## config.mk

```make
export PLATFORM = ihp-sg13g2
export DESIGN_NAME = stall_resume_ctrl
export DESIGN_NICKNAME = d
export VERILOG_FILES = /design/src/rtl/stall_resume_ctrl.sv
export SDC_FILE = /design/constraint.sdc
export NUM_CORES = 1
export LEC_CHECK = 0
export CAP_MARGIN = 20
export CORE_AREA = 18 18 81 84
export DETAILED_ROUTE_END_ITERATION = 7
export DIE_AREA = 0 0 99 102
export DONT_BUFFER_PORTS = 1
export SLEW_MARGIN = 20
export SYNTH_ARGS = -nofsm -noshare
export SYNTH_HDL_FRONTEND = slang
export SYNTH_SLANG_ARGS = --single-unit
export TNS_END_PERCENT = 100
```

## constraint.sdc

```tcl
create_clock -name clk -period 2.4 [get_ports clk]
set_clock_uncertainty 0.1 [all_clocks]
set_input_delay 0.24 -clock clk [delete_from_list [all_inputs] [get_ports clk]]
set_output_delay 0.24 -clock clk [all_outputs]
set_load 0.01 [all_outputs]
```

## src/rtl/stall_resume_ctrl.sv

```systemverilog
// Responder for the decode-stage branch/dmem stall handshake: tracks one open stall,
// returns a one-cycle resume pulse and holds fetch. Optional perf counters: STALL_PERF_CNT_EN.
module stall_resume_ctrl #(
   parameter int unsigned TIMEOUT = 16,
   parameter int unsigned CNT_W   = 5
) (
   input  logic        clk,
   input  logic        rst,
   input  logic        branch_stall,
   input  logic        dmem_stall,
   input  logic        branch_done,
   input  logic        dmem_ack,
   output logic        branch_resume,
   output logic        dmem_resume,
   output logic        fetch_hold,
   output logic        busy,
   output logic        timeout_err,
   output logic [31:0] br_stall_cyc,
   output logic [31:0] dm_stall_cyc
);

   typedef enum logic [2:0] {
      S_IDLE      = 3'd0,
      S_DM_WAIT   = 3'd1,
      S_BR_WAIT   = 3'd2,
      S_DM_RESUME = 3'd3,
      S_BR_RESUME = 3'd4
   } state_e;

   state_e           state_q, state_d;
   logic [CNT_W-1:0] wait_cnt_q, wait_cnt_d;
   logic             err_q, err_d;
   logic             br_res_q, dm_res_q;
   logic             timeout_hit;
   logic [CNT_W-1:0] wait_cnt_inc;

   assign timeout_hit  = (wait_cnt_q == CNT_W'(TIMEOUT - 1));
   // Saturating increment so the wait counter can never wrap.
   assign wait_cnt_inc = (wait_cnt_q == {CNT_W{1'b1}}) ? wait_cnt_q : wait_cnt_q + CNT_W'(1);

   always_comb begin
      state_d    = state_q;
      wait_cnt_d = wait_cnt_q;
      err_d      = err_q;
      fetch_hold = 1'b0;
      case (state_q)
         S_IDLE: begin
            fetch_hold = branch_stall | dmem_stall;
            wait_cnt_d = '0;
            if (dmem_stall) begin
               state_d = dmem_ack ? S_DM_RESUME : S_DM_WAIT;
            end else if (branch_stall) begin
               state_d = branch_done ? S_BR_RESUME : S_BR_WAIT;
            end
         end
         S_DM_WAIT: begin
            fetch_hold = 1'b1;
            // A dropped stall is abandoned silently and wins over a same-cycle ack.
            if (!dmem_stall) begin
               state_d = S_IDLE;
            end else if (dmem_ack) begin
               state_d = S_DM_RESUME;
            end else if (timeout_hit) begin
               state_d = S_DM_RESUME;
               err_d   = 1'b1;
            end else begin
               wait_cnt_d = wait_cnt_inc;
            end
         end
         S_BR_WAIT: begin
            fetch_hold = 1'b1;
            if (!branch_stall) begin
               state_d = S_IDLE;
            end else if (branch_done) begin
               state_d = S_BR_RESUME;
            end else if (timeout_hit) begin
               state_d = S_BR_RESUME;
               err_d   = 1'b1;
            end else begin
               wait_cnt_d = wait_cnt_inc;
            end
         end
         S_DM_RESUME, S_BR_RESUME: begin
            state_d    = S_IDLE;
            wait_cnt_d = '0;
         end
         default: begin
            state_d    = S_IDLE;
            wait_cnt_d = '0;
         end
      endcase
      if (rst) begin
         fetch_hold = 1'b0;
      end
   end

   always_ff @(posedge clk) begin
      if (rst) begin
         state_q    <= S_IDLE;
         wait_cnt_q <= '0;
         err_q      <= 1'b0;
         br_res_q   <= 1'b0;
         dm_res_q   <= 1'b0;
      end else begin
         state_q    <= state_d;
         wait_cnt_q <= wait_cnt_d;
         err_q      <= err_d;
         br_res_q   <= (state_d == S_BR_RESUME);
         dm_res_q   <= (state_d == S_DM_RESUME);
      end
   end

   assign branch_resume = br_res_q;
   assign dmem_resume   = dm_res_q;
   assign timeout_err   = err_q;
   assign busy          = (state_q != S_IDLE);

`ifdef STALL_PERF_CNT_EN
   logic [31:0] br_cyc_q, dm_cyc_q;

   // Free-running wait-cycle counters, wrapping modulo 2**32.
   always_ff @(posedge clk) begin
      if (rst) begin
         br_cyc_q <= 32'h0;
         dm_cyc_q <= 32'h0;
      end else begin
         if (state_q == S_BR_WAIT) begin
            br_cyc_q <= br_cyc_q + 32'd1;
         end
         if (state_q == S_DM_WAIT) begin
            dm_cyc_q <= dm_cyc_q + 32'd1;
         end
      end
   end

   assign br_stall_cyc = br_cyc_q;
   assign dm_stall_cyc = dm_cyc_q;
`else
   assign br_stall_cyc = 32'h0;
   assign dm_stall_cyc = 32'h0;
`endif

endmodule

```

==> results of run 1 <==
==> cell families (layout without fill, tap and decap cells) <==
kind of cell	Yosys count	after routing	share of synthesized area, %
AOI/OAI and AO/OA	23	23	15.08
DFF	10	10	31.58
other	2	74	0.9357
buffers and inverters	76	16	34.27
and+or+nand+nor	29	29	18.13
==> metrics by stage <==
| stage | hold slack [ns] | total power, mW |
|---|---|---|
| 2_1_floorplan | 0.1661 | 0.3105 |
| 4_1_cts | 0.03121 | 0.3553 |
| 6_report | 0.03241 | 0.3596 |
| 3_3_place_gp | 0.1851 | 0.2977 |
| 3_5_place_dp | 0.1989 | 0.2989 |
| 5_1_grt | 0.004553 | 0.3811 |
==> final cells by class <==
type	instances	share of cell area [%]
clock buffers	3	1.656
inverters	11	3.642
multi-input cells	52	31.35
flip-flops and latches	10	29.80
tie cells	74	32.67
repair buffers	2	0.8830
==> worst max-delay path by stage <==
stage / start / slack (ns) / end / cells after the start
finish: state_q[1] / 1.10 / fetch_hold / 4
global route: state_q[2] / 1.00 / fetch_hold / 4
CTS: state_q[2] / 1.09 / fetch_hold / 4
detailed placement: state_q[1] / 1.27 / wait_cnt_q[1] / 5
global placement: state_q[1] / 1.31 / wait_cnt_q[2] / 5
floorplan: state_q[1] / 1.41 / wait_cnt_q[2] / 4
==> Yosys cell counts <==
master    instances
buf_1            65
inv_1            11
dfrbpq_1         10
o21ai_1          10
nand2b_1          7
a21oi_1           6
nand3_1           4
a221oi_1          3
a22oi_1           3
and2_1            3
nand2_1           3
nor2b_2           2
nor4_1            2
or2_1             2
a21o_1            1
and3_1            1
nand3b_1          1
nand4_1           1
nor2_1            1
nor3_1            1
or4_1             1
tiehi             1
tielo             1
==> state kept, by name (all words and copies together) (netlist names) <==
name and flops:
state_q 3, wait_cnt_q 5, dmem_resume 1, timeout_err 1
==> power by group through the flow <==
stage / registers [mW] / clock network (mW) / logic, mW
6_report: 0.237 / 0.0589 / 0.0639
5_1_grt: 0.237 / 0.0709 / 0.0736
4_1_cts: 0.237 / 0.0603 / 0.0583
3_5_place_dp: 0.241 / 0 / 0.0581
3_3_place_gp: 0.241 / 0 / 0.0571
2_1_floorplan: 0.241 / 0 / 0.0699
==> per-layer routing <==
layer | GRT usage (%) | share of wire (%) | vias to the layer above
Metal1 | - | - | 351
Metal2 | 11.75 | 55 | 278
Metal3 | 6.949 | 43 | 22
Metal4 | 0 | 1.7 | 0
Metal5 | 0 | 0 | -
==> results.ini, run 1 <==
[run_status]
status=finished clean

[clocking]
cts_tree=done
ctsHoldBuffers=0
cts-root-buf=buf_2
cts_sinks=10
htree_levels=1
ctsResizeCount=0
cts_made_buffers=3
cts.reportedPaths.clkPinSlew_ns=0.06
cts.path.max_buffers=2
postCtsSetupBuffers=0
insertion_delay_ns=0.16

[routing]
drc_errors=0
wl_per_cell_um=21.56
drt-initial-drc-count=85
routed-via-count=651
ant_nets=0
wl_um=3277
viasPerCell=4.283
metal4_length_um=57
dr_wl_metal3_um=1415
firstDrtPassIters=4
metal2Wirelength_um=1804

[sta]
finalCritPeriodShare_pct=54.37
drv_fanout=0
slew_headroom_pct=90.79
tightest_slew_ns=0.2309
setup_ws_ns=1.095
fin_crit_ns=1.305
slew_violations=0
grt_setup_unrepaired=false
setup_viol=0
fmax_mhz=766.3
fin_setup_tns_ns=0
hold_viol_final=0

[pwr]
power_density_nw_per_um2=218.8
clockPowerShare_pct=16.4
combPwrFrac_pct=17.8
p_seq_share_pct=65.9
power_switching_uw=86.38
leakage_nw=149.0
vdd_drop_max_uv=1033
internal_power_uw=273.1
swShare_pct=24.02

[yosys]
ys_ff_latch=10
synth_cells=140
seq_area_frac_synth_pct=31.58
yosys.area.top_type_share_pct=31.58
yosys.area.top_type=dfrbpq_1
synth_area_leaders=dfrbpq_1 32%, buf_1 30%, o21ai_1 5.8%
avgSynthCellArea_um2=11.08
yosysWarnings=1
synth_area_um2=1551
synth_cell_types=23

[worst_setup_path]
crit_path_start_kind=flop
cp_cell_sequence=buf_1 > nor2b_2 > o21ai_1 > a21oi_1
rr_worst_depth=5
r2r_end=wait_cnt_q[1]
reg2reg_from=state_q[1]
cpLargestDelayFamily=compound AO/OA/AOI/OAI gates
cp_max_fo=8
endpoint_kind=output pin
path_buf_inv=1
cpPeakStageDelay_ns=0.20
slowest_stage=o21ai_1
critical_path_required_ns=2.06
path_class=flop to output pin
critPathArrivalTime_ns=0.96
ff2ff_setup_slack_ns=1.23

[cells_and_area]
area_delta_synth_final_pct=5.965
drive_above_1_share_pct=3.289
antennaDiodeCount=0
fillerInstances=262
multiInputGateArea_um2=515.3
regArea_um2=489.9
post-route-util_pct=41.00
final_common_cell=tielo
post-route-cell-area_um2=1644
final_cell_count_no_fill=152
final_nets=160
layout_common_cells=64 x tielo, 11 x inv_1, 10 x o21ai_1, 10 x dfrbpq_1, 10 x tiehi

[floorplan]
fp.dieW_um=99
core_area_um2=4010
die_h_um=102
pin_count=75
start_util_pct=38.69
row_count=17
die-area_um2=10100
n_tap_cell=0

[worst_hold_path]
hold_depth=1
min_to=wait_cnt_q[2]
hold_start=rst
holdCritPathClass=input pin to flop

[grt]
grt_first_pass_wirelength_um=4888
grt_antenna_before_repair=0
grt_pass1_vias=681
track_usage_pct=4.558
globalRouteOverflowTotal=0
grt_max_degree=9

[flow_run]
maxCapViolCount=0

[placed_design]
dp_hpwl_um=2931
pre_cts_ws_ns=1.267
routabilityCongestion=0.5552
io_buffers=0
dp.cells=149
place_area_um2=1617

(Power assumes the default switching activity.)
==> inputs of run 2 (changes only) <==
clock period = 1.1 ns   (was 2.4 ns; I/O delays follow)
==> run 2 against run 1 <==
- utilization grew 3.2 points
- wire length is 5.4% higher
- first-iteration DRC count decreased by 31%
- global-route usage up 0.073 points
- worst setup slack lost 1.0 ns
- clock power grew 120%
- critical path depth unchanged
- hold slack about the same
- final cell count increased by 5.9%
- non-clock buffer count increased by 9
- die area is the same
- register-to-register slack worse by 1.2 ns
- critical endpoint unchanged
==> results.ini, run 2 (same netlist as run 1, synthesis figures left out) <==
[run_status]
status=finished clean

[worst_setup_path]
ff2ff_setup_slack_ns=0.07
cpLargestDelayFamily=compound AO/OA/AOI/OAI gates
path_class=flop to output pin
crit_path_start=state_q[1]
rr_worst_depth=4
cp_cell_sequence=buf_2 > nor3_2 > o21ai_1 > a21oi_2
critPathArrivalTime_ns=0.82
r2r_end=wait_cnt_q[1]
path_buf_inv=1
slowest_stage=dfrbpq_2
cpPeakStageDelay_ns=0.20
critical_path_required_ns=0.89
cp_max_fo=7
reg2reg_from=state_q[0]
endpoint_kind=output pin
crit_path_start_kind=flop

[clocking]
cts_made_buffers=3
insertion_delay_ns=0.16
cts_sinks=10
cts.path.max_buffers=2
cts_tree=done
cts-root-buf=buf_2
htree_levels=1
cts.reportedPaths.clkPinSlew_ns=0.06

[cells_and_area]
post-route-util_pct=44.16
largest_register=wait_cnt_q
area_delta_synth_final_pct=14.15
antennaDiodeCount=0
drive_above_1_share_pct=7.453
final_cell_count_no_fill=161
largest_register_ffs=5
reg_top3=wait_cnt_q (5), state_q (3)
final_common_cell=tielo
final_nets=169
layout_common_cells=64 x tielo, 11 x inv_1, 10 x o21ai_1, 10 x tiehi, 8 x dfrbpq_1

[worst_hold_path]
min_to=state_q[2]
hold_start=dmem_stall
holdCritPathClass=input pin to flop
hold_depth=3

[pwr]
power_uw=811.0
internal_power_uw=610.9
p_seq_share_pct=63.5
clockPowerShare_pct=16.1
swShare_pct=24.66
leakage_nw=145.9
vdd_drop_max_uv=2763
power_density_nw_per_um2=458.0
combPwrFrac_pct=20.4
power_switching_uw=200.0

[floorplan]
n_tap_cell=0
row_count=17
fp.dieW_um=99
pin_count=75
die-area_um2=10100
core_area_um2=4010
start_util_pct=38.69
die_h_um=102

[sta]
finalCritPeriodShare_pct=93.92
tightest_slew_ns=0.2564
setup_ws_ns=0.06686
slew_violations=0
drv_fanout=0
fin_crit_ns=1.033
hold_viol_final=0
setup_viol=0
slew_headroom_pct=89.77
grt_setup_unrepaired=true
fmax_mhz=967.9

[placed_design]
dp_hpwl_um=2955
dp.cells=154
io_buffers=0
routabilityCongestion=0.5571
pre_cts_ws_ns=0.05500

[grt]
grt_antenna_before_repair=0
track_usage_pct=4.631
grt_pass1_vias=695
grt_max_degree=8
grt_first_pass_wirelength_um=4903
globalRouteOverflowTotal=0

[routing]
firstDrtPassIters=4
wl_per_cell_um=21.45
viasPerCell=4.205
drt-initial-drc-count=59
wl_um=3454
ant_nets=0
routed-via-count=677
drc_errors=0

[flow_run]
maxCapViolCount=0

-- run 2: repair_timing --
action | CTS | global route
setup endpoints to repair | 1 | 4
resized for setup | 3 | 4
pin swaps | 0 | 2
hold buffers | 4 | 0
setup buffers | 0 | 1
hold endpoints to repair | 10 | 0
-- run 2: per-layer routing --
metal	track usage, %	wire length [µm]	vias up
Metal1	-	-	368
Metal2	11.99	1862	284
Metal3	6.875	1451	25
Metal4	0.1881	141	0
Metal5	0	0	-
-- run 2: how the worst max path moves through the flow --
| stage | cells past startpoint | endpoint | slack (ns) |
|---|---|---|---|
| 5_1_grt | 4 | wait_cnt_q[2] | -0.02 |
| 3_5_place_dp | 5 | wait_cnt_q[2] | 0.05 |
| 2_1_floorplan | 4 | wait_cnt_q[2] | 0.11 |
| 6_report | 4 | fetch_hold | 0.07 |
| 3_3_place_gp | 5 | wait_cnt_q[2] | 0.05 |
| 4_1_cts | 5 | fetch_hold | 0.01 |
-- run 2: layout make-up --
type | count | area (µm²)
Clock buffer | 3 | 27.22
Fill cell | 242 | 2239
Inverter | 11 | 59.88
Multi-Input combinational cell | 52 | 533.4
Sequential cell | 10 | 493.5
Tie cell | 74 | 537.1
Timing Repair Buffer | 11 | 119.8
-- run 2: power by group through the flow --
stage                     clock [mW]  combinational (mW)  sequential (mW)
after CTS                      0.137               0.151            0.513
after detailed placement           0               0.135            0.522
after global placement             0               0.133            0.522
after global routing           0.155               0.184            0.514
after floorplan                    0               0.153            0.525
final                          0.131               0.165            0.515
-- run 2: metrics by stage --
step	hold slack (ns)	instance area [µm²]	setup TNS [ns]
2_1_floorplan	0.06272	2074	0
3_3_place_gp	0.07443	1653	0
3_5_place_dp	0.07416	1653	0
4_1_cts	0.02105	1760	0
5_1_grt	0.008904	1771	-0.02253
6_report	0.03261	1771	0
-- run 2: worst reg2reg max path, delay by kind of cell (launching register included) --
kind               cells  stage delay [ns]
AOI/OAI and AO/OA      2             0.31
DFF                    1             0.21
and+or+nand+nor        2             0.28
